Note: the PDK is modified. The flow below ran on ASAP7 with modified .lib files, in which the cells' delays, pin capacitances and power were randomly rescaled. The results are therefore not those of the original ASAP7. The other PDK files (.lef, .gds, wire RC) are unchanged.

### src/rtl/wb_pkg.sv
// Shared definitions for the write-back stage: opcodes, mcause codes, trap FSM states,
// load-size funct3 encodings and the decode helpers used by the stage.
package wb_pkg;

   localparam logic [6:0] OPC_LOAD      = 7'b0000011;
   localparam logic [6:0] OPC_OP_IMM    = 7'b0010011;
   localparam logic [6:0] OPC_OP_IMM_32 = 7'b0011011;
   localparam logic [6:0] OPC_OP        = 7'b0110011;
   localparam logic [6:0] OPC_OP_32     = 7'b0111011;
   localparam logic [6:0] OPC_LUI       = 7'b0110111;
   localparam logic [6:0] OPC_AUIPC     = 7'b0010111;
   localparam logic [6:0] OPC_JAL       = 7'b1101111;
   localparam logic [6:0] OPC_JALR      = 7'b1100111;
   localparam logic [6:0] OPC_SYSTEM    = 7'b1110011;

   localparam logic [3:0] CAUSE_ECALL = 4'd11;
   localparam logic [3:0] CAUSE_SAM   = 4'd6;
   localparam logic [3:0] CAUSE_LAM   = 4'd4;
   localparam logic [3:0] CAUSE_SAF   = 4'd7;
   localparam logic [3:0] CAUSE_LAF   = 4'd5;

   localparam logic [2:0] F3_LB  = 3'b000;
   localparam logic [2:0] F3_LH  = 3'b001;
   localparam logic [2:0] F3_LW  = 3'b010;
   localparam logic [2:0] F3_LD  = 3'b011;
   localparam logic [2:0] F3_LBU = 3'b100;
   localparam logic [2:0] F3_LHU = 3'b101;
   localparam logic [2:0] F3_LWU = 3'b110;

   typedef enum logic [1:0] {
      RUN    = 2'd0,
      TFLUSH = 2'd1,
      TREDIR = 2'd2
   } wb_state_t;

   function automatic logic writes_rd(input logic [6:0] opc, input logic [2:0] f3);
      logic w;
      w = 1'b0;
      case (opc)
         OPC_LOAD, OPC_OP_IMM, OPC_OP_IMM_32, OPC_OP, OPC_OP_32,
         OPC_LUI, OPC_AUIPC, OPC_JAL, OPC_JALR: w = 1'b1;
         // SYSTEM with funct3 == 0 is ECALL/EBREAK/xRET, which never writes rd
         OPC_SYSTEM: w = (f3 != 3'b000);
         default: w = 1'b0;
      endcase
      return w;
   endfunction

   function automatic logic [3:0] trap_cause(input logic ecall, input logic sam,
                                             input logic lam, input logic saf,
                                             input logic laf);
      logic [3:0] c;
      c = 4'd0;
      if (ecall)    c = CAUSE_ECALL;
      else if (sam) c = CAUSE_SAM;
      else if (lam) c = CAUSE_LAM;
      else if (saf) c = CAUSE_SAF;
      else if (laf) c = CAUSE_LAF;
      return c;
   endfunction

endpackage

### src/rtl/load_extend.sv
// Combinational load-data alignment: sign/zero-extends right-justified load data by funct3.
// funct3 = 3'b111 has no defined size and passes the raw data through.
module load_extend
   import wb_pkg::*;
#(
   parameter int XLEN = 64
) (
   input  logic [2:0]      funct3,
   input  logic [XLEN-1:0] raw,
   output logic [XLEN-1:0] result
);

   always_comb begin
      result = raw;
      case (funct3)
         F3_LB:   result = {{(XLEN-8){raw[7]}},   raw[7:0]};
         F3_LH:   result = {{(XLEN-16){raw[15]}}, raw[15:0]};
         F3_LW:   result = {{(XLEN-32){raw[31]}}, raw[31:0]};
         F3_LD:   result = raw;
         F3_LBU:  result = {{(XLEN-8){1'b0}},     raw[7:0]};
         F3_LHU:  result = {{(XLEN-16){1'b0}},    raw[15:0]};
         F3_LWU:  result = {{(XLEN-32){1'b0}},    raw[31:0]};
         default: result = raw;
      endcase
   end

endmodule

### src/rtl/writeback_stage.sv
// Final pipeline stage: register write-back, branch/jump redirect and a RUN/TFLUSH/TREDIR trap
// sequencer. Define WB_INSTRET_EN to build the retired-instruction counter; otherwise INSTRET is 0.
module writeback_stage
   import wb_pkg::*;
#(
   parameter int              XLEN         = 64,
   parameter logic [XLEN-1:0] RESET_VECTOR = '0
) (
   input  logic            CLK,
   input  logic            RESET,
   input  logic            WB_V,
   input  logic [31:0]     WB_IR,
   input  logic [XLEN-1:0] WB_NPC,
   input  logic [XLEN-1:0] WB_ALU_RESULT,
   input  logic [XLEN-1:0] WB_MEM_RESULT,
   input  logic [XLEN-1:0] WB_CSRFD,
   input  logic            WB_PC_MUX,
   input  logic            WB_ECALL,
   input  logic            MEM_LAM,
   input  logic            MEM_LAF,
   input  logic            MEM_SAM,
   input  logic            MEM_SAF,
   input  logic [XLEN-1:0] CSR_MTVEC,
   input  logic            RF_BUSY,
   output logic            WB_STALL,
   output logic            RF_WE,
   output logic [4:0]      RF_WADDR,
   output logic [XLEN-1:0] RF_WDATA,
   output logic            PC_REDIRECT_V,
   output logic [XLEN-1:0] PC_REDIRECT_TARGET,
   output logic            FLUSH,
   output logic            TRAP_V,
   output logic [3:0]      TRAP_CAUSE,
   output logic [XLEN-1:0] TRAP_EPC,
   output logic [XLEN-1:0] INSTRET
);

   logic [6:0]      opcode;
   logic [2:0]      funct3;
   logic [4:0]      rd;
   logic            trap;
   logic            need_wr;
   logic [XLEN-1:0] load_data;
   logic [XLEN-1:0] wb_data;
   logic [XLEN-1:0] epc_calc;
   logic            latch_trap;
   wb_state_t       state_q, state_d;
   logic            unused_bits;

   assign opcode   = WB_IR[6:0];
   assign rd       = WB_IR[11:7];
   assign funct3   = WB_IR[14:12];
   assign trap     = WB_V & (WB_ECALL | MEM_SAM | MEM_LAM | MEM_SAF | MEM_LAF);
   assign need_wr  = WB_V & writes_rd(opcode, funct3) & (rd != 5'd0);
   assign epc_calc = WB_NPC - XLEN'(4);

   assign unused_bits = ^{WB_IR[31:15], CSR_MTVEC[1:0], WB_ALU_RESULT[0]};

   load_extend #(.XLEN(XLEN)) u_load_extend (
      .funct3 (funct3),
      .raw    (WB_MEM_RESULT),
      .result (load_data)
   );

   always_comb begin
      wb_data = WB_ALU_RESULT;
      case (opcode)
         OPC_LOAD:           wb_data = load_data;
         OPC_JAL, OPC_JALR:  wb_data = WB_NPC;
         OPC_SYSTEM:         wb_data = WB_CSRFD;
         default:            wb_data = WB_ALU_RESULT;
      endcase
   end

   assign RF_WADDR = rd;
   assign RF_WDATA = wb_data;

   always_ff @(posedge CLK or posedge RESET) begin
      if (RESET) begin
         state_q    <= RUN;
         TRAP_CAUSE <= 4'd0;
         TRAP_EPC   <= '0;
      end else begin
         state_q <= state_d;
         if (latch_trap) begin
            TRAP_CAUSE <= trap_cause(WB_ECALL, MEM_SAM, MEM_LAM, MEM_SAF, MEM_LAF);
            TRAP_EPC   <= epc_calc;
         end
      end
   end

   always_comb begin
      state_d            = state_q;
      latch_trap         = 1'b0;
      RF_WE              = 1'b0;
      WB_STALL           = 1'b0;
      PC_REDIRECT_V      = 1'b0;
      PC_REDIRECT_TARGET = {WB_ALU_RESULT[XLEN-1:1], 1'b0};
      FLUSH              = 1'b0;
      TRAP_V             = 1'b0;
      case (state_q)
         RUN: begin
            if (trap) begin
               // A trapping instruction neither writes nor redirects, even with RF_BUSY set
               state_d    = TFLUSH;
               latch_trap = 1'b1;
            end else if (WB_V) begin
               if (need_wr && RF_BUSY) begin
                  WB_STALL = 1'b1;
               end else begin
                  RF_WE         = need_wr;
                  PC_REDIRECT_V = WB_PC_MUX;
               end
            end
         end
         TFLUSH: begin
            FLUSH    = 1'b1;
            WB_STALL = 1'b1;
            state_d  = TREDIR;
         end
         TREDIR: begin
            PC_REDIRECT_V      = 1'b1;
            PC_REDIRECT_TARGET = {CSR_MTVEC[XLEN-1:2], 2'b00};
            TRAP_V             = 1'b1;
            WB_STALL           = 1'b1;
            state_d            = RUN;
         end
         default: state_d = RUN;
      endcase
      // Outputs must read as their reset values while RESET is held, not just after it
      if (RESET) begin
         RF_WE              = 1'b0;
         WB_STALL           = 1'b0;
         PC_REDIRECT_V      = 1'b0;
         PC_REDIRECT_TARGET = RESET_VECTOR;
         FLUSH              = 1'b0;
         TRAP_V             = 1'b0;
         latch_trap         = 1'b0;
      end
   end

`ifdef WB_INSTRET_EN
   logic            retire;
   logic [XLEN-1:0] instret_q;

   assign retire = (state_q == RUN) & WB_V & ~trap & ~WB_STALL;

   always_ff @(posedge CLK or posedge RESET) begin
      if (RESET)       instret_q <= '0;
      else if (retire) instret_q <= instret_q + XLEN'(1);
   end

   assign INSTRET = instret_q;
`else
   assign INSTRET = '0;
`endif

endmodule
### config.mk
export PLATFORM = asap7
export DESIGN_NAME = writeback_stage
export DESIGN_NICKNAME = d
export VERILOG_FILES = /design/src/rtl/wb_pkg.sv /design/src/rtl/load_extend.sv /design/src/rtl/writeback_stage.sv
export SDC_FILE = /design/constraint.sdc
export NUM_CORES = 1
export LEC_CHECK = 0
export BUFFER_PORTS_ARGS = -buffer_cell BUFx2_ASAP7_75t_R
export CAP_MARGIN = 20
export CORE_AREA = 1 1 20.8 21
export CORNER = TC
export CTS_BUF_LIST = BUFx8_ASAP7_75t_R
export CTS_CLUSTER_DIAMETER = 50
export DETAILED_ROUTE_END_ITERATION = 10
export DIE_AREA = 0 0 21.8 22
export SLEW_MARGIN = 20
export SYNTH_ARGS = -nofsm -noshare
export SYNTH_HDL_FRONTEND = slang
export SYNTH_HIERARCHICAL = 1
export SYNTH_MINIMUM_KEEP_SIZE = 0
export SYNTH_SLANG_ARGS = --single-unit
export TC_NLDM_LIB_FILES = /design/modified/asap7sc7p5t_AO_RVT_TT_nldm_211120.lib /design/modified/asap7sc7p5t_INVBUF_RVT_TT_nldm_220122.lib /design/modified/asap7sc7p5t_OA_RVT_TT_nldm_211120.lib /design/modified/asap7sc7p5t_SIMPLE_RVT_TT_nldm_211120.lib /design/modified/asap7sc7p5t_SEQ_RVT_TT_nldm_220123.lib
### constraint.sdc
# times in ps, capacitances in fF
create_clock -name CLK -period 423 [get_ports CLK]
set_input_delay 42.3 -clock CLK [delete_from_list [all_inputs] [get_ports CLK]]
set_output_delay 42.3 -clock CLK [all_outputs]
set_load 1 [all_outputs]
### asap7_excerpts/config.mk
# Excerpt of asap7/config.mk
# A value set with ?= is a default, which the design's own settings replace.
export DONT_USE_CELLS          = *x1p*_ASAP7* *xp*_ASAP7*
export DONT_USE_CELLS          += SDF* ICG*
export MIN_ROUTING_LAYER       ?= M2
export MIN_CLK_ROUTING_LAYER   ?= M4
export MAX_ROUTING_LAYER       ?= M7
### asap7_excerpts/tech.lef
# Excerpt of asap7/lef/asap7_tech_1x_201209.lef
LAYER M1
  TYPE ROUTING ;
  DIRECTION VERTICAL ;
  PITCH 0.036 ;
  WIDTH 0.018 ;
END M1
LAYER M2
  TYPE ROUTING ;
  DIRECTION HORIZONTAL ;
  WIDTH 0.018 ;
  PITCH 0.045 0.036 ;
END M2
LAYER M3
  TYPE ROUTING ;
  DIRECTION VERTICAL ;
  PITCH 0.036 ;
  WIDTH 0.018 ;
END M3
LAYER M4
  TYPE ROUTING ;
  DIRECTION HORIZONTAL ;
  PITCH 0.048 ;
  WIDTH 0.024 ;
END M4
LAYER M5
  TYPE ROUTING ;
  DIRECTION VERTICAL ;
  PITCH 0.048 ;
  WIDTH 0.024 ;
END M5
LAYER M6
  TYPE ROUTING ;
  DIRECTION HORIZONTAL ;
  PITCH 0.064 ;
  WIDTH 0.032 ;
END M6
LAYER M7
  TYPE ROUTING ;
  DIRECTION VERTICAL ;
  PITCH 0.064 ;
  WIDTH 0.032 ;
  TYPE ROUTING ;
  DIRECTION VERTICAL ;
END M7
# Excerpt of asap7/lef/asap7sc7p5t_28_R_1x_220121a.lef
SITE asap7sc7p5t
  CLASS CORE ;
  SIZE 0.054 BY 0.270 ;
END asap7sc7p5t
### asap7_excerpts/setRC.tcl
# Excerpt of asap7/setRC.tcl
# Resistance in kohm and capacitance in fF, per um of wire. Final timing uses extracted values instead.
set_layer_rc -layer M2 -resistance 4.62311E-02 -capacitance 1.84542E-01
set_layer_rc -layer M3 -resistance 3.63251E-02 -capacitance 1.53955E-01
set_layer_rc -layer M4 -resistance 2.03083E-02 -capacitance 1.89434E-01
set_layer_rc -layer M5 -resistance 1.93005E-02 -capacitance 1.71593E-01
set_layer_rc -layer M6 -resistance 1.18619E-02 -capacitance 1.76146E-01
set_layer_rc -layer M7 -resistance 1.25311E-02 -capacitance 1.47030E-01
set_wire_rc -signal -resistance 3.23151E-02 -capacitance 1.73323E-01
set_wire_rc -clock -resistance 5.13971E-02 -capacitance 1.44549E-01
### asap7_excerpts/modified/cells.lib
/* modified .lib: these are not the original PDK's values */
/* An excerpt, not the whole library; the values are the modified ones that the flow read. It holds,
   for a selection of cell families, the type with the most instances after synthesis of the first
   run. It also covers part of the worst setup path after layout of the first run. Delay tables are
   given for some arcs of that path, cut to the rows and columns near its slews and loads. Of an
   arc's conditions, only those that set its delay on the path are kept. The other tables are
   samples, cut to their first index points. All files have the units and conditions of the first.
   Other cells, attributes and tables are omitted. */
/* /design/modified/asap7sc7p5t_AO_RVT_TT_nldm_211120.lib (modified) */
library (asap7sc7p5t_AO_RVT_TT_nldm_211120) {
  delay_model : table_lookup;
  capacitive_load_unit (1,ff);
  leakage_power_unit : "1pW";
  time_unit : "1ps";
  voltage_unit : "1V";
  nom_voltage : 0.7;
  lu_table_template (delay_template_7x7_x1) {
    variable_1 : input_net_transition;
    variable_2 : total_output_net_capacitance;
  }
  cell (AO21x1_ASAP7_75t_R) {
    area : 0.08748;
    leakage_power () {
      value : 144.386;
    }
    pin (Y) {
      direction : output;
      function : "(A1 * A2) + (B)";
    }
    pin (A1) {
      direction : input;
      capacitance : 0.544905;
    }
    pin (A2) {
      direction : input;
      capacitance : 0.55862;
    }
    pin (B) {
      direction : input;
      capacitance : 0.559322;
    }
  }
  cell (AO221x1_ASAP7_75t_R) {
    area : 0.1458;
    pin (Y) {
      direction : output;
      function : "(A1 * A2) + (B1 * B2) + (C)";
      timing () {
        related_pin : "C";
        timing_sense : positive_unate;
        timing_type : combinational;
        when : "(A1 * !A2 * !B1 * !B2)";
        cell_rise (delay_template_7x7_x1) {
          index_1 ("160, 320");
          index_2 ("0.72, 1.44, 2.88");
          values ( \
            "36.8065, 39.689, 44.6063", \
            "47.5294, 50.8393, 56.0531" \
          );
        }
      }
    }
    pin (A1) {
      direction : input;
      capacitance : 0.462472;
    }
    pin (A2) {
      direction : input;
      capacitance : 0.428854;
    }
    pin (B1) {
      direction : input;
      capacitance : 0.507479;
    }
    pin (B2) {
      direction : input;
      capacitance : 0.475255;
    }
    pin (C) {
      direction : input;
      capacitance : 0.472025;
    }
  }
  cell (AO222x2_ASAP7_75t_R) {
    area : 0.17496;
    pin (Y) {
      direction : output;
      function : "(A1 * A2) + (B1 * B2) + (C1 * C2)";
      timing () {
        related_pin : "B2";
        timing_sense : positive_unate;
        timing_type : combinational;
        when : "(A1 * !A2 * B1 * !C1 * !C2)";
        cell_rise (delay_template_7x7_x1) {
          index_1 ("5, 10, 20");
          index_2 ("1.44, 2.88");
          values ( \
            "19.9319, 23.0748", \
            "20.8841, 24.0331", \
            "22.6932, 25.8288" \
          );
        }
      }
    }
    pin (A1) {
      direction : input;
      capacitance : 0.537;
    }
    pin (A2) {
      direction : input;
      capacitance : 0.504373;
    }
    pin (B1) {
      direction : input;
      capacitance : 0.53351;
    }
    pin (B2) {
      direction : input;
      capacitance : 0.489065;
    }
    pin (C1) {
      direction : input;
      capacitance : 0.577361;
    }
    pin (C2) {
      direction : input;
      capacitance : 0.534871;
    }
  }
}
/* /design/modified/asap7sc7p5t_INVBUF_RVT_TT_nldm_220122.lib (modified) */
library (asap7sc7p5t_INVBUF_RVT_TT_nldm_211120) {
  lu_table_template (delay_template_7x7_x1) {
    variable_1 : input_net_transition;
    variable_2 : total_output_net_capacitance;
  }
  power_lut_template (power_template_7x7_x1) {
    variable_1 : input_transition_time;
    variable_2 : total_output_net_capacitance;
  }
  cell (BUFx2_ASAP7_75t_R) {
    area : 0.0729;
    leakage_power () {
      value : 106.412;
    }
    pin (Y) {
      direction : output;
      function : "A";
      timing () {
        related_pin : "A";
        timing_sense : positive_unate;
        timing_type : combinational;
        cell_rise (delay_template_7x7_x1) {
          index_1 ("5, 10");
          index_2 ("1.44, 2.88, 5.76, 11.52, 23.04, 46.08");
          values ( \
            "9.94068, 11.8869, 15.3941, 22.1084, 35.3643, 61.8141", \
            "10.9842, 12.8895, 16.4609, 23.1353, 36.3766, 62.8297" \
          );
        }
      }
      internal_power () {
        related_pin : "A";
        rise_power (power_template_7x7_x1) {
          index_1 ("5, 10, 20");
          index_2 ("1.44, 2.88");
          values ( \
            "0.139034, 0.145683", \
            "0.136118, 0.142215", \
            "0.130049, 0.133941" \
          );
        }
      }
    }
    pin (A) {
      direction : input;
      capacitance : 0.55565;
    }
  }
  cell (INVx1_ASAP7_75t_R) {
    area : 0.04374;
    leakage_power () {
      value : 46.0429;
    }
    pin (Y) {
      direction : output;
      function : "!A";
      timing () {
        related_pin : "A";
        timing_sense : negative_unate;
        timing_type : combinational;
        cell_rise (delay_template_7x7_x1) {
          index_1 ("5, 10, 20");
          index_2 ("0.72, 1.44");
          values ( \
            "6.49272, 9.25077", \
            "8.1774, 10.9189", \
            "10.8976, 14.3525" \
          );
        }
      }
    }
    pin (A) {
      direction : input;
      capacitance : 0.60133;
    }
  }
}
/* /design/modified/asap7sc7p5t_OA_RVT_TT_nldm_211120.lib (modified) */
library (asap7sc7p5t_OA_RVT_TT_nldm_211120) {
  lu_table_template (delay_template_7x7_x1) {
    variable_1 : input_net_transition;
    variable_2 : total_output_net_capacitance;
  }
  power_lut_template (power_template_7x7_x1) {
    variable_1 : input_transition_time;
    variable_2 : total_output_net_capacitance;
  }
  cell (OA21x2_ASAP7_75t_R) {
    area : 0.10206;
    leakage_power () {
      value : 136.923;
    }
    pin (Y) {
      direction : output;
      function : "(A1 * B) + (A2 * B)";
      timing () {
        related_pin : "B";
        timing_sense : positive_unate;
        timing_type : combinational;
        when : "(A1 * !A2)";
        cell_rise (delay_template_7x7_x1) {
          index_1 ("5, 10, 20");
          index_2 ("1.44, 2.88");
          values ( \
            "14.3832, 16.8105", \
            "15.1428, 17.5689", \
            "16.6534, 19.0756" \
          );
        }
      }
      internal_power () {
        related_pin : "B";
        when : "(!A1 * A2)";
        rise_power (power_template_7x7_x1) {
          index_1 ("5, 10, 20");
          index_2 ("1.44, 2.88");
          values ( \
            "0.102979, 0.107956", \
            "0.100784, 0.10561", \
            "0.0983028, 0.100537" \
          );
        }
      }
    }
    pin (A1) {
      direction : input;
      capacitance : 0.549137;
    }
    pin (A2) {
      direction : input;
      capacitance : 0.579042;
    }
    pin (B) {
      direction : input;
      capacitance : 0.566927;
    }
  }
}
/* /design/modified/asap7sc7p5t_SIMPLE_RVT_TT_nldm_211120.lib (modified) */
library (asap7sc7p5t_SIMPLE_RVT_TT_nldm_211120) {
  lu_table_template (delay_template_7x7_x1) {
    variable_1 : input_net_transition;
    variable_2 : total_output_net_capacitance;
  }
  cell (AND3x1_ASAP7_75t_R) {
    area : 0.08748;
    leakage_power () {
      value : 75.57;
    }
    pin (Y) {
      direction : output;
      function : "(A * B * C)";
    }
    pin (A) {
      direction : input;
      capacitance : 0.524882;
    }
    pin (B) {
      direction : input;
      capacitance : 0.492183;
    }
    pin (C) {
      direction : input;
      capacitance : 0.491538;
    }
  }
  cell (AND4x1_ASAP7_75t_R) {
    area : 0.10206;
    pin (Y) {
      direction : output;
      function : "(A * B * C * D)";
      timing () {
        related_pin : "A";
        timing_sense : positive_unate;
        timing_type : combinational;
        cell_rise (delay_template_7x7_x1) {
          index_1 ("20, 40");
          index_2 ("11.52, 23.04, 46.08");
          values ( \
            "55.213, 88.0056, 153.406", \
            "59.0496, 91.8461, 157.25" \
          );
        }
      }
    }
    pin (A) {
      direction : input;
      capacitance : 0.529212;
    }
    pin (B) {
      direction : input;
      capacitance : 0.491744;
    }
    pin (C) {
      direction : input;
      capacitance : 0.488881;
    }
    pin (D) {
      direction : input;
      capacitance : 0.505323;
    }
  }
  cell (NAND2x1_ASAP7_75t_R) {
    area : 0.08748;
    leakage_power () {
      value : 128.642;
    }
    pin (Y) {
      direction : output;
      function : "(!A) + (!B)";
      timing () {
        related_pin : "A";
        timing_sense : negative_unate;
        timing_type : combinational;
        cell_rise (delay_template_7x7_x1) {
          index_1 ("5, 10");
          index_2 ("0.72, 1.44, 2.88");
          values ( \
            "6.22626, 8.00478, 11.4737", \
            "7.2555, 9.0924, 12.5497" \
          );
        }
      }
    }
    pin (A) {
      direction : input;
      capacitance : 0.782245;
    }
    pin (B) {
      direction : input;
      capacitance : 0.782361;
    }
  }
  cell (NOR2x1_ASAP7_75t_R) {
    area : 0.08748;
    leakage_power () {
      value : 66.4709;
    }
    pin (Y) {
      direction : output;
      function : "(!A * !B)";
      timing () {
        related_pin : "A";
        timing_sense : negative_unate;
        timing_type : combinational;
        cell_rise (delay_template_7x7_x1) {
          index_1 ("5, 10");
          index_2 ("0.72, 1.44");
          values ( \
            "7.40693, 9.64603", \
            "8.60691, 10.8637" \
          );
        }
      }
    }
    pin (A) {
      direction : input;
      capacitance : 0.961306;
    }
    pin (B) {
      direction : input;
      capacitance : 0.976493;
    }
  }
  cell (OR2x2_ASAP7_75t_R) {
    area : 0.08748;
    leakage_power () {
      value : 127.658;
    }
    pin (Y) {
      direction : output;
      function : "(A) + (B)";
      timing () {
        related_pin : "B";
        timing_sense : positive_unate;
        timing_type : combinational;
        cell_rise (delay_template_7x7_x1) {
          index_1 ("5, 10");
          index_2 ("1.44, 2.88");
          values ( \
            "10.9086, 12.9808", \
            "11.945, 14.0535" \
          );
        }
      }
    }
    pin (A) {
      direction : input;
      capacitance : 0.405374;
    }
    pin (B) {
      direction : input;
      capacitance : 0.416611;
    }
  }
  cell (TIEHIx1_ASAP7_75t_R) {
    area : 0.04374;
    leakage_power () {
      value : 0.920675;
    }
    pin (H) {
      direction : output;
      function : "1";
    }
  }
  cell (XNOR2x2_ASAP7_75t_R) {
    area : 0.16038;
    leakage_power () {
      value : 205.787;
    }
    pin (Y) {
      direction : output;
      function : "(A * B) + (!A * !B)";
      timing () {
        related_pin : "A";
        timing_sense : positive_unate;
        timing_type : combinational;
        when : "B";
        cell_rise (delay_template_7x7_x1) {
          index_1 ("5, 10");
          index_2 ("1.44, 2.88");
          values ( \
            "13.8533, 16.1913", \
            "14.5838, 16.9214" \
          );
        }
      }
    }
    pin (A) {
      direction : input;
      capacitance : 0.924022;
    }
    pin (B) {
      direction : input;
      capacitance : 0.893331;
    }
  }
}
/* /design/modified/asap7sc7p5t_SEQ_RVT_TT_nldm_220123.lib (modified) */
library (asap7sc7p5t_SEQ_RVT_TT_nldm_220123) {
  lu_table_template (delay_template_7x7) {
    variable_1 : input_net_transition;
    variable_2 : total_output_net_capacitance;
  }
  power_lut_template (passive_power_template_7x1) {
    variable_1 : input_transition_time;
  }
  cell (DFFASRHQNx1_ASAP7_75t_R) {
    area : 0.37908;
    leakage_power () {
      value : 415.519;
    }
    pin (QN) {
      direction : output;
      function : "IQN";
      timing () {
        related_pin : "CLK";
        timing_sense : non_unate;
        timing_type : rising_edge;
        cell_rise (delay_template_7x7) {
          index_1 ("5, 10");
          index_2 ("0.72, 1.44");
          values ( \
            "46.6703, 51.3901", \
            "48.2397, 52.958" \
          );
        }
      }
    }
    pin (CLK) {
      direction : input;
      capacitance : 0.467528;
      internal_power () {
        when : "(!D * !RESETN * !SETN * !QN)";
        rise_power (passive_power_template_7x1) {
          index_1 ("5, 10");
          values ( \
            "0.288375, 0.285237" \
          );
        }
      }
    }
    pin (D) {
      direction : input;
      capacitance : 0.567296;
    }
    pin (RESETN) {
      direction : input;
      capacitance : 0.747188;
    }
    pin (SETN) {
      direction : input;
      capacitance : 1.09024;
    }
    ff (IQN,IQNN) {
      clear : "!SETN";
      clocked_on : "CLK";
      next_state : "!D";
      preset : "!RESETN";
    }
  }
}
The following results are with the modified .lib, not the original.
# Use of the excerpt's cells after synthesis of the first run
[synth_cell_usage] cell="BUFx2" n=165 total_area_um2=12.028
[synth_cell_usage] cell="OA21x2" n=94 total_area_um2=9.594
[synth_cell_usage] cell="INVx1" n=82 total_area_um2=3.587
[synth_cell_usage] cell="DFFASRHQNx1" n=70 total_area_um2=26.536
[synth_cell_usage] cell="AO21x1" n=70 total_area_um2=6.124
[synth_cell_usage] cell="AO222x2" n=64 total_area_um2=11.197
[synth_cell_usage] cell="OR2x2" n=55 total_area_um2=4.811
[synth_cell_usage] cell="AO221x1" n=33 total_area_um2=4.811
[synth_cell_usage] cell="XNOR2x2" n=27 total_area_um2=4.330
[synth_cell_usage] cell="AND3x1" n=22 total_area_um2=1.925
[synth_cell_usage] cell="NAND2x1" n=18 total_area_um2=1.575
[synth_cell_usage] cell="NOR2x1" n=10 total_area_um2=0.875
[synth_cell_usage] cell="AND4x1" n=6 total_area_um2=0.612
[synth_cell_usage] cell="TIEHIx1" n=1 total_area_um2=0.044
[synth_cell_usage] cell="types not in the excerpt (21)" n=212 total_area_um2=25.705
[synth_cell_usage] cell="all cells" n=929 total_area_um2=113.753

# Worst setup path after layout of the first run, arc by arc
# Loads are pin plus wire capacitance. Wire resistance can move a delay away from a plain table lookup.
[layout_path_start] path_kind="input port to output port" input_arrival_ps=42.3
[layout_path_arcs] cell="BUFx2" pins="A -> Y" edges="rise -> rise" wire_delay_in_ps=0.0 input_transition_ps=0.1 fanout=21 load_fF=12.58 cell_delay_ps=21.1
[layout_path_arcs] cell="AND4x1" pins="A -> Y" edges="rise -> rise" wire_delay_in_ps=2.5 input_transition_ps=37.3 fanout=32 load_fF=21.75 cell_delay_ps=78.6
[layout_path_arcs] cell="AO221x1" pins="C -> Y" edges="rise -> rise" wire_delay_in_ps=17.3 input_transition_ps=162.5 fanout=1 load_fF=0.66 cell_delay_ps=36.7
[layout_path_arcs] cell="AO222x2" pins="B2 -> Y" edges="rise -> rise" wire_delay_in_ps=0.1 input_transition_ps=12.5 fanout=1 load_fF=0.86 cell_delay_ps=20.0
[layout_path_arcs] cell="OR2x2" pins="B -> Y" edges="rise -> rise" wire_delay_in_ps=0.1 input_transition_ps=10.0 fanout=1 load_fF=0.86 cell_delay_ps=11.1
[layout_path_arcs] cell="OA21x2" pins="B -> Y" edges="rise -> rise" wire_delay_in_ps=0.1 input_transition_ps=6.3 fanout=1 load_fF=0.71 cell_delay_ps=13.3
[layout_path_arcs] cell="BUFx2" pins="A -> Y" edges="rise -> rise" wire_delay_in_ps=0.0 input_transition_ps=8.1 fanout=1 load_fF=1.45 cell_delay_ps=10.5
[layout_capture] t_arrival_ps=254.0 required_time_ps=380.7 path_slack_ps=126.7

The following results are with the modified .lib, not the original.
==> impl_metrics.sql, run 1 <==
INSERT INTO impl_metrics (metric_group, metric, value, unit) VALUES
('floorplan', 'floorplan.die.width', '21.8', 'um'),
('critical_path', 'critical-path-max-stage-delay', '79', 'ps'),
('hold_path', 'holdCritPathClass', 'in2reg', ''),
('placed_design', 'place.port_buffers', '547', ''),
('critical_path', 'timing.critical_path.fanout_max', '32', ''),
('pwr', 'cellLeakagePower', '117', 'nW'),
('run_status', 'run_status', 'finished clean', ''),
('critical_path', 'cpMaxStageDelayCell', 'AND4x1_ASAP7_75t_R', ''),
('pwr', 'p_int', '0.527', 'mW'),
('floorplan', 'design.portCount', '632', ''),
('clock_tree', 'cts_repair_resize_count', '0', ''),
('detailed_routing', 'wl_m4', '807', 'um'),
('critical_path', 'timing.critical_path.mode_cell', 'BUFx2_ASAP7_75t_R', ''),
('critical_path', 'critical_path.cell_chain', 'BUFx2 -> AND4x1 -> AO221x1 -> AO222x2 -> OR2x2 -> OA21x2 -> BUFx2', ''),
('global_route', 'first_global_vias', '11572', ''),
('cells_and_area', 'drive_gt1_share', '58.1', '%'),
('cells_and_area', 'area_growth', '36.1', '%'),
('clock_tree', 'cts_hold_buffers', '0', ''),
('job', 'max_cap_violations', '0', ''),
('global_route', 'grt_pass1_wl', '7120', 'um'),
('pwr', 'vdd.ir_drop.worst', '1870', 'uV'),
('hold_path', 'worstHoldPathCells', '3', ''),
('global_route', 'grt_max_degree', '74', ''),
('yosys', 'syn_area_per_cell', '0.122', 'um2'),
('yosys', 'synth_top_area_share', '23.3', '%'),
('placed_design', 'hpwlAfterDp', '4210', 'um'),
('yosys', 'synth_common_cells', '165 x BUFx2_ASAP7_75t_R, 94 x OA21x2_ASAP7_75t_R, 82 x INVx1_ASAP7_75t_R', ''),
('clock_tree', 'clock_sinks', '70', ''),
('critical_path', 'ff2ff_path_depth', '7', ''),
('yosys', 'synthDominantAreaCellType', 'DFFASRHQNx1_ASAP7_75t_R', ''),
('yosys', 'synth_ff_type', 'DFFASRHQNx1_ASAP7_75t_R', ''),
('timing', 'whs', '23.6', 'ps'),
('timing', 'total_negative_setup_slacks', '0', 'ps'),
('detailed_routing', 'drt-pass1-iter-count', '4', ''),
('timing', 'finalMaxSlewViolations', '0', ''),
('yosys', 'yosys-top-cells-area', 'DFFASRHQNx1_ASAP7_75t_R 23%, BUFx2_ASAP7_75t_R 11%, AO222x2_ASAP7_75t_R 9.8%, OA21x2_ASAP7_75t_R 8.4%, AO22x1_ASAP7_75t_R 8.0%', ''),
('detailed_routing', 'm3WireLength', '1890', 'um'),
('timing', 'setup_violations', '0', ''),
('detailed_routing', 'first_iteration_detailed_routing_drc_count', '346', ''),
('yosys', 'synth.distinct_cells', '35', ''),
('critical_path', 'end_kind', 'output pin', ''),
('yosys', 'synth.yosys.seq_area_share', '23.3', '%'),
('detailed_routing', 'drc', '0', ''),
('detailed_routing', 'wl_per_cell', '3.14', 'um'),
('timing', 'max_freq', '3.37', 'GHz'),
('detailed_routing', 'wl', '5070', 'um'),
('clock_tree', 'insertion_delay', '30', 'ps'),
('timing', 'unrepaired_setup_endpoints_after_global_routing', 'false', ''),
('floorplan', 'die_area', '480', 'um2'),
('global_route', 'grt_overflow_total', '0', ''),
('pwr', 'switching_power', '0.305', 'mW'),
('clock_tree', 'cts-root-to-sink-buffers', '2', ''),
('placed_design', 'gpl.final_weighted_congestion', '0.669', ''),
('floorplan', 'floorplan.initialDensity', '29.2', '%'),
('pwr', 'p_sw_share', '36.7', '%'),
('critical_path', 'critical_path_class', 'in2out', ''),
('clock_tree', 'post-cts-setup-buffer-count', '0', ''),
('pwr', 'powerDensity', '5370', 'mW/mm2'),
('pwr', 'power_frac_seq', '37.2', '%'),
('detailed_routing', 'route.vias.total', '12554', ''),
('detailed_routing', 'mean_number_of_vias_per_cell', '7.76', ''),
('cells_and_area', 'utilization', '39.7', '%'),
('clock_tree', 'tritoncts', 'done', ''),
('timing', 'final.setup_skew', '1.74', 'ps'),
('timing', 'share_of_the_clock_period_used_by_the_worst_path', '70.1', '%'),
('timing', 'slew_headroom', '49.1', '%'),
('critical_path', 'timing.critical_path.from_type', 'input port', ''),
('pwr', 'power.share.combinational', '45.1', '%'),
('yosys', 'postSynthRegisterBits', '70', ''),
('pwr', 'power_frac_clock', '17.8', '%'),
('cells_and_area', 'num_antenna_cells', '0', '');
power groups by stage:
| stage | sequential, mW | combinational (mW) | clock (mW) |
|---|---|---|---|
| after floorplan | 0.310 | 0.211 | 0 |
| after global placement | 0.312 | 0.374 | 0 |
| after detailed placement | 0.313 | 0.376 | 0 |
| after CTS | 0.310 | 0.377 | 0.150 |
| after global routing | 0.312 | 0.399 | 0.156 |
| final | 0.309 | 0.375 | 0.148 |
final cells by class:
type	count	area (um2)
sequential	70	26.5
tap	146	4.26
timing repair buffer	564	41.4
multi-input combinational	605	70.9
inverter	82	3.60
fill	2101	235
tie	135	5.90
clock buffer	10	1.75
clock inverter	5	0.423
path summary, 6_finish.rpt:
check / from / slack [ps] / end
setup / recovery: WB_IR[13] / 127 / RF_WDATA[46]
hold / removal: WB_NPC[42] / 24 / TRAP_EPC[42]
setup reg to reg: state_q[1] / 178 / TRAP_CAUSE[1]
hold reg to reg: TRAP_EPC[59] / 50 / TRAP_EPC[59]
max in group asynchronous: RESET / 344 / TRAP_EPC[49]
min in group asynchronous: RESET / 43 / state_q[1]
logic make-up after synthesis:
family / share of synthesized area (%)
compound gates: 43.0
buf+inv: 14.3
simple gates: 15.5
flops: 23.3
xor+xnor: 3.81
other cells: 0.0769
state kept, by name, summed over array words and instances, names as in the netlist:
name / cells
state_q: 2
TRAP_CAUSE: 4
TRAP_EPC: 64
layout by cell type (no fill, tap or decap), types with 30 or more instances in the layout:
master and count:
BUFx2_ASAP7_75t_R 547, OA21x2_ASAP7_75t_R 94, INVx1_ASAP7_75t_R 81, DFFASRHQNx1_ASAP7_75t_R 70, TIEHIx1_ASAP7_75t_R 70, AO21x1_ASAP7_75t_R 70, AO22x1_ASAP7_75t_R 69, TIELOx1_ASAP7_75t_R 65
AO222x2_ASAP7_75t_R 64, OR2x2_ASAP7_75t_R 55, AO221x1_ASAP7_75t_R 33, OR3x1_ASAP7_75t_R 30
critical path, delay by kind of cell:
family | cells | cell delay, ps
and+or+nand+nor | 2 | 90
buffers and inverters | 2 | 32
AOI/OAI and AO/OA | 3 | 70
metal layers:
layer  GRT usage (%)  part of all wire, %  vias to the layer above
M1                 -                    -                     4371
M2              27.6                   37                     6486
M4              7.46                   16                      432
M5              6.73                  9.8                        0
M6                 0                    0                        0
M3              18.8                   37                     1265
M7                 0                    0                        -
metrics by stage:
stage               power, mW  cell area (um2)  instances  setup slack, ps
floorplan               0.521              120       1062             43.3
global placement        0.686              153       1602              134
detailed placement      0.689              153       1602              134
CTS                     0.837              155       1617              134
global route            0.866              155       1617              123
finish                  0.832              155       1617              127
Power figures use the tool's default switching activity.
==> run 2: changes to the inputs <==
- ABC_AREA: unset -> 1
- CORE_AREA: 1 1 20.8 21 -> 1 1 20.9 21.1
- DIE_AREA: 0 0 21.8 22 -> 0 0 21.9 22.1
- PLACE_DENSITY: unset -> 0.66
- clock period: 423 -> 260 ps (I/O delays scaled with it)
The following results are with the modified .lib, not the original.
==> impl_metrics.sql, run 2 <==
INSERT INTO impl_metrics (metric_group, metric, value, unit) VALUES
('pwr', 'fin_total_pwr', '1.37', 'mW'),
('cells_and_area', 'largest_register_ffs', '64', ''),
('cells_and_area', 'utilization', '43.4', '%'),
('yosys', 'synth.yosys.seq_area_share', '20.6', '%'),
('critical_path', 'critPathRequiredTime', '234', 'ps'),
('placed_design', 'gpl.final_weighted_congestion', '0.652', ''),
('timing', 'share_of_the_clock_period_used_by_the_worst_path', '105', '%'),
('timing', 'slew_headroom', '36.0', '%'),
('critical_path', 'critical_path_class', 'reg2out', ''),
('critical_path', 'timing.critical_path.from_type', 'flip-flop', ''),
('floorplan', 'floorplan.initialDensity', '32.4', '%'),
('hold_path', 'holdCritPathClass', 'in2async', ''),
('timing', 'max_freq', '3.68', 'GHz'),
('cells_and_area', 'seq_area', '26.5', 'um2'),
('cells_and_area', 'largest_register', 'TRAP_EPC', ''),
('detailed_routing', 'route.vias.total', '13526', ''),
('pwr', 'powerDensity', '7960', 'mW/mm2'),
('yosys', 'synth.distinct_cells', '40', ''),
('floorplan', 'die_area', '484', 'um2'),
('timing', 'whs', '5.66', 'ps'),
('clock_tree', 'number_of_buffers_added_by_the_clock_tree_synthesis_step', '9', ''),
('placed_design', 'hpwlAfterDp', '4530', 'um'),
('detailed_routing', 'drc', '0', ''),
('cells_and_area', 'drive_gt1_share', '42.4', '%'),
('clock_tree', 'cts.reportedPaths.clkPinSlew', '10', 'ps'),
('global_route', 'first_global_vias', '12412', ''),
('critical_path', 'end_kind', 'output pin', ''),
('global_route', 'grt_pass1_wl', '7560', 'um'),
('run_status', 'run_status', 'complete, but fails checks', ''),
('placed_design', 'place.port_buffers', '547', ''),
('pwr', 'vdd.ir_drop.worst', '2990', 'uV'),
('critical_path', 'timing.critical_path.fanout_max', '62', ''),
('pwr', 'cellLeakagePower', '126', 'nW'),
('cells_and_area', 'num_antenna_cells', '0', ''),
('clock_tree', 'insertion_delay', '32', 'ps'),
('yosys', 'synth_cells', '1150', ''),
('yosys', 'synth_area', '129', 'um2'),
('floorplan', 'fp.coreArea', '397', 'um2'),
('floorplan', 'design.portCount', '632', ''),
('global_route', 'grt_max_degree', '77', ''),
('yosys', 'synth_top_area_share', '20.6', '%'),
('cells_and_area', 'reg_top3', 'TRAP_EPC (64), TRAP_CAUSE (4), state_q (2)', ''),
('clock_tree', 'tritoncts', 'done', ''),
('yosys', 'synth_ff_type', 'DFFASRHQNx1_ASAP7_75t_R', ''),
('cells_and_area', 'final_area', '172', 'um2'),
('floorplan', 'placementRows', '74', ''),
('cells_and_area', 'final_cell_mix', '548 x BUFx2_ASAP7_75t_R, 154 x INVx1_ASAP7_75t_R, 136 x NAND2x1_ASAP7_75t_R, 84 x AND3x1_ASAP7_75t_R, 74 x AO22x1_ASAP7_75t_R', ''),
('cells_and_area', 'area_growth', '34.0', '%'),
('yosys', 'synthDominantAreaCellType', 'DFFASRHQNx1_ASAP7_75t_R', ''),
('yosys', 'postSynthRegisterBits', '70', ''),
('global_route', 'grtUsageTotal', '12.9', '%'),
('timing', 'finalWorstSetupSlack', '-12.1', 'ps'),
('cells_and_area', 'nFillCells', '2145', ''),
('detailed_routing', 'wl_per_cell', '2.88', 'um'),
('detailed_routing', 'drt-pass1-iter-count', '4', ''),
('detailed_routing', 'first_iteration_detailed_routing_drc_count', '245', ''),
('timing', 'setup_violations', '29', ''),
('yosys', 'synth_common_cells', '153 x INVx1_ASAP7_75t_R, 143 x BUFx2_ASAP7_75t_R, 137 x NAND2x1_ASAP7_75t_R', ''),
('cells_and_area', 'final_common_cell', 'BUFx2_ASAP7_75t_R', ''),
('yosys', 'postSynth.asyncResetShare', '100', '%'),
('yosys', 'synth-warning-count', '33', ''),
('global_route', 'grt_overflow_total', '0', ''),
('clock_tree', 'clock_sinks', '70', ''),
('timing', 'finalMaxSlewViolations', '0', ''),
('cells_and_area', 'multiInputGateArea', '82.8', 'um2'),
('timing', 'period_needed', '272', 'ps'),
('critical_path', 'crit_arrival', '246', 'ps'),
('floorplan', 'floorplan.die.width', '21.9', 'um'),
('detailed_routing', 'wl', '5390', 'um'),
('clock_tree', 'number_of_levels_the_h_tree_was_split_into', '3', ''),
('floorplan', 'floorplan.die.height', '22.1', 'um'),
('placed_design', 'preCtsSetupSlack', '29.9', 'ps'),
('placed_design', 'placed_area', '170', 'um2'),
('job', 'max_cap_violations', '0', ''),
('clock_tree', 'clock-root-buffer', 'BUFx8_ASAP7_75t_R', ''),
('cells_and_area', 'nets', '2078', ''),
('clock_tree', 'cts-root-to-sink-buffers', '2', ''),
('run_status', 'violations_in_the_final_reports', 'setup timing', ''),
('yosys', 'synthMostInstantiatedCell', 'INVx1_ASAP7_75t_R', ''),
('yosys', 'syn_area_per_cell', '0.112', 'um2'),
('timing', 'final-hold-violation-count', '0', ''),
('yosys', 'yosys-top-cells-area', 'DFFASRHQNx1_ASAP7_75t_R 21%, NAND2x1_ASAP7_75t_R 9.3%, AO22x1_ASAP7_75t_R 8.4%, BUFx2_ASAP7_75t_R 8.1%, NAND3x1_ASAP7_75t_R 6.1%', ''),
('detailed_routing', 'mean_number_of_vias_per_cell', '7.24', ''),
('timing', 'worst_slew_pin_slew', '205', 'ps'),
('timing', 'final.setup_skew', '2.56', 'ps'),
('detailed_routing', 'postRouteAntennaNets', '0', '');
==> run 2: changes by cell type in the layout (fill, tap and decap cells not counted), moves of 20 or more <==
| cell | change |
|---|---|
| AND3x1_ASAP7_75t_R | +62 |
| AO222x2_ASAP7_75t_R | -64 |
| AO32x1_ASAP7_75t_R | +24 |
| INVx1_ASAP7_75t_R | +73 |
| NAND2x1_ASAP7_75t_R | +118 |
| NAND3x1_ASAP7_75t_R | +48 |
| NOR2x1_ASAP7_75t_R | +39 |
| OA21x2_ASAP7_75t_R | -70 |
| OAI21x1_ASAP7_75t_R | +40 |
| OR2x2_ASAP7_75t_R | -52 |
| OR4x1_ASAP7_75t_R | -22 |
| XNOR2x2_ASAP7_75t_R | -26 |
| XOR2x2_ASAP7_75t_R | +20 |
==> run 2: area by class of cell <==
class	instances	share of cell area (%)
Clock buffer	10	1.02
Multi-Input combinational cell	755	48.1
Tap cell	148	2.51
Sequential cell	70	15.4
Inverter	168	4.44
Clock inverter	6	0.212
Timing Repair Buffer	577	24.9
Tie cell	135	3.43
==> run 2: per-layer routing <==
layer | vias up | global-route usage [%] | wire length (um)
M6 | 0 | 0 | 4
M3 | 1412 | 20.8 | 2080
M7 | - | 0 | 0
M1 | 4822 | - | -
M2 | 6846 | 29.4 | 1960
M4 | 442 | 8.21 | 882
M5 | 4 | 6.09 | 460
==> run 2: what timing repair did <==
action,4_1_cts,5_1_grt
resized for setup,0,14
hold buffers,1,0
endpoints found under the hold margin,2,0
endpoints found under the setup margin,0,29
setup buffers,0,2
==> run 2: where the power goes <==
part           leakage [nW]  switching, mW  total [mW]  internal (mW)
clock network          2.16          0.125       0.236          0.112
registers              18.0         0.0439       0.492          0.448
logic                   105          0.365       0.643          0.277
==> run 2: metrics by stage <==
step                      std cells  setup TNS, ps
after floorplan                1283              0
after global placement         1850              0
after detailed placement       1850              0
after CTS                      1867              0
after global routing           1869          -1.81
final                          1869           -204
==> run 2: critical path, stage by stage (launching register included) <==
cell and delay [ps]:
DFFASRHQNx1_ASAP7_75t_R 65, INVx2_ASAP7_75t_R 19, NAND2x2_ASAP7_75t_R 8, AND2x2_ASAP7_75t_R 14
BUFx10_ASAP7_75t_R 15, AO22x2_ASAP7_75t_R 42, BUFx2_ASAP7_75t_R 12
==> run 2: cell families (layout without fill, tap and decap cells) <==
group | Yosys count | after routing | synth area share [%]
XOR/XNOR | 25 | 25 | 3.16
flip-flops | 70 | 70 | 20.6
AO/OA/AOI/OAI | 307 | 307 | 28.0
AND/OR/NAND/NOR | 423 | 423 | 33.1
other | 2 | 135 | 0.0681
buffers and inverters | 323 | 761 | 15.0
==> run 2: worst paths after layout <==
kind                       cells past startpoint                     end         start  slack [ps]
min reg2reg                                    1            TRAP_EPC[16]  TRAP_EPC[16]          48
max in group asynchronous                      4            TRAP_EPC[44]         RESET         157
min in group CLK                               3            TRAP_EPC[52]    WB_NPC[52]           6
max                                            6  PC_REDIRECT_TARGET[51]    state_q[1]         -12
min                                            3              state_q[1]         RESET           6
max reg2reg                                    8            TRAP_EPC[63]    state_q[1]          24
==> run 3: changes to the inputs <==
- clock period: 260 -> 220 ps (I/O delays scaled with it)
The following results are with the modified .lib, not the original.
==> impl_metrics.sql, run 3 (same netlist as run 2, synthesis figures left out) <==
INSERT INTO impl_metrics (metric_group, metric, value, unit) VALUES
('clock_tree', 'cts-root-to-sink-buffers', '2', ''),
('placed_design', 'dpl.cell_count', '1859', ''),
('timing', 'max_freq', '4.58', 'GHz'),
('timing', 'share_of_the_clock_period_used_by_the_worst_path', '99.2', '%'),
('critical_path', 'timing.critical_path.fanout_max', '25', ''),
('detailed_routing', 'routedLengthm2', '2000', 'um'),
('cells_and_area', 'final_common_cell', 'BUFx2_ASAP7_75t_R', ''),
('pwr', 'p_int', '1.01', 'mW'),
('detailed_routing', 'm3WireLength', '2180', 'um'),
('timing', 'slew_headroom', '23.2', '%'),
('timing', 'worst_slew_pin_slew', '246', 'ps'),
('detailed_routing', 'wl_per_cell', '2.92', 'um'),
('clock_tree', 'cts.reportedPaths.clkPinSlew', '11', 'ps'),
('cells_and_area', 'largest_register_ffs', '64', ''),
('timing', 'setup_violations', '0', ''),
('job', 'max_cap_violations', '0', ''),
('critical_path', 'end_kind', 'output pin', ''),
('cells_and_area', 'nets', '2090', ''),
('timing', 'finalWorstSetupSlack', '1.71', 'ps'),
('global_route', 'grt_overflow_total', '0', ''),
('clock_tree', 'clock_sinks', '70', ''),
('cells_and_area', 'nFillCells', '2120', ''),
('placed_design', 'preCtsSetupSlack', '18.0', 'ps'),
('clock_tree', 'number_of_buffers_added_by_the_clock_tree_synthesis_step', '9', ''),
('cells_and_area', 'layout.cells.non_filler', '1880', ''),
('cells_and_area', 'num_antenna_cells', '0', ''),
('floorplan', 'floorplan.die.width', '21.9', 'um'),
('floorplan', 'die_area', '484', 'um2'),
('critical_path', 'critPathRequiredTime', '198', 'ps'),
('placed_design', 'place.port_buffers', '547', ''),
('placed_design', 'gpl.final_weighted_congestion', '0.654', ''),
('clock_tree', 'insertion_delay', '31', 'ps'),
('detailed_routing', 'wl', '5490', 'um'),
('cells_and_area', 'largest_register', 'TRAP_EPC', ''),
('timing', 'unrepaired_setup_endpoints_after_global_routing', 'true', ''),
('pwr', 'power_frac_seq', '35.2', '%'),
('timing', 'total_negative_setup_slacks', '0', 'ps'),
('detailed_routing', 'wl_m4', '874', 'um'),
('pwr', 'cellLeakagePower', '130', 'nW'),
('critical_path', 'critical_path_class', 'reg2out', ''),
('floorplan', 'floorplan.die.height', '22.1', 'um'),
('floorplan', 'floorplan.initialDensity', '32.4', '%'),
('placed_design', 'hpwlAfterDp', '4590', 'um'),
('critical_path', 'timing.critical_path.from_type', 'flip-flop', ''),
('cells_and_area', 'final_cell_mix', '534 x BUFx2_ASAP7_75t_R, 152 x INVx1_ASAP7_75t_R, 136 x NAND2x1_ASAP7_75t_R, 84 x AND3x1_ASAP7_75t_R', ''),
('clock_tree', 'number_of_levels_the_h_tree_was_split_into', '3', ''),
('cells_and_area', 'drive_gt1_share', '43.4', '%'),
('global_route', 'grtUsageTotal', '13.0', '%'),
('timing', 'period_needed', '218', 'ps'),
('clock_tree', 'clock-root-buffer', 'BUFx8_ASAP7_75t_R', ''),
('timing', 'whs', '2.02', 'ps'),
('hold_path', 'holdCritPathClass', 'in2reg', ''),
('run_status', 'run_status', 'finished clean', ''),
('detailed_routing', 'postRouteAntennaNets', '0', ''),
('floorplan', 'design.portCount', '632', ''),
('global_route', 'grt_pass1_wl', '7570', 'um'),
('pwr', 'vdd.ir_drop.worst', '4160', 'uV'),
('clock_tree', 'tritoncts', 'done', ''),
('timing', 'final-hold-violation-count', '0', ''),
('global_route', 'grt_max_degree', '69', ''),
('pwr', 'switching_power', '0.638', 'mW'),
('detailed_routing', 'route.vias.total', '13587', ''),
('cells_and_area', 'reg_top3', 'TRAP_EPC (64), TRAP_CAUSE (4), state_q (2)', ''),
('pwr', 'power.share.combinational', '47.3', '%'),
('pwr', 'powerDensity', '9460', 'mW/mm2'),
('critical_path', 'crit_arrival', '196', 'ps'),
('global_route', 'first_global_vias', '12462', ''),
('floorplan', 'fp.coreArea', '397', 'um2'),
('pwr', 'power_frac_clock', '17.5', '%'),
('detailed_routing', 'mean_number_of_vias_per_cell', '7.23', ''),
('pwr', 'p_sw_share', '38.7', '%'),
('detailed_routing', 'first_iteration_detailed_routing_drc_count', '277', ''),
('floorplan', 'placementRows', '74', ''),
('detailed_routing', 'drc', '0', ''),
('cells_and_area', 'area_growth', '35.7', '%'),
('timing', 'final.setup_skew', '1.81', 'ps'),
('detailed_routing', 'drt-pass1-iter-count', '4', ''),
('timing', 'finalMaxSlewViolations', '0', '');
run 3: cell types whose count changed in the layout (fill, tap and decap cells not counted), sizes merged:
cell  change
BUF      +13
INV       -2
run 3: path summary, 6_finish.rpt:
check	from	end	slack [ps]	cells past startpoint
worst max-delay path	state_q[1]	PC_REDIRECT_TARGET[52]	2	7
worst min-delay path	WB_NPC[52]	TRAP_EPC[52]	2	3
worst max register to register	state_q[1]	TRAP_EPC[34]	25	7
worst min register to register	TRAP_EPC[17]	TRAP_EPC[17]	48	1
max in group asynchronous	RESET	TRAP_EPC[47]	105	4
min in group asynchronous	RESET	state_q[0]	5	3
run 3: power groups by stage:
stage / Combinational, mW / Clock, mW / Sequential, mW
after floorplan: 0.432 / 0 / 0.580
after global placement: 0.757 / 0 / 0.586
after detailed placement: 0.763 / 0 / 0.587
after CTS: 0.773 / 0.291 / 0.583
after global routing: 0.825 / 0.305 / 0.587
final: 0.780 / 0.289 / 0.581
run 3: routing by layer:
metal | up-vias | global-route usage [%]
M5 | 2 | 5.70
M2 | 6901 | 30.1
M3 | 1405 | 21.6
M7 | - | 0
M4 | 435 | 7.09
M1 | 4844 | -
M6 | 0 | 0
run 3: area by class of cell:
type	count	area, um2	share of cell area [%]
timing repair buffer	589	44.8	25.7
tap	148	4.32	2.47
sequential	70	26.5	15.2
inverter	168	7.64	4.38
tie	135	5.90	3.39
clock buffer	11	1.92	1.10
multi-input combinational	755	83.0	47.6
clock inverter	4	0.277	0.159
run 3: timing repair:
item	CTS	global route
gates cloned	1	1
endpoints found under the hold margin	2	0
pin swaps	9	10
setup endpoints to repair	32	33
setup buffers	1	2
hold buffers	1	0
gates resized for setup	17	23
run 3: critical path: stages (launching register included):
cell and delay, ps:
DFFASRHQNx1_ASAP7_75t_R 57, INVx2_ASAP7_75t_R 15, NAND2x2_ASAP7_75t_R 8, BUFx3_ASAP7_75t_R 11, AND2x4_ASAP7_75t_R 15, BUFx12f_ASAP7_75t_R 10, AO22x2_ASAP7_75t_R 27, BUFx3_ASAP7_75t_R 10
run 3: through the flow:
step / instance area (um2) / power, mW / util [%]
after detailed placement: 171 / 1.35 / 43.0
after floorplan: 134 / 1.01 / -
after CTS: 174 / 1.65 / 43.7
final: 174 / 1.65 / 43.9
after global routing: 174 / 1.72 / 43.9
after global placement: 171 / 1.34 / 43.0
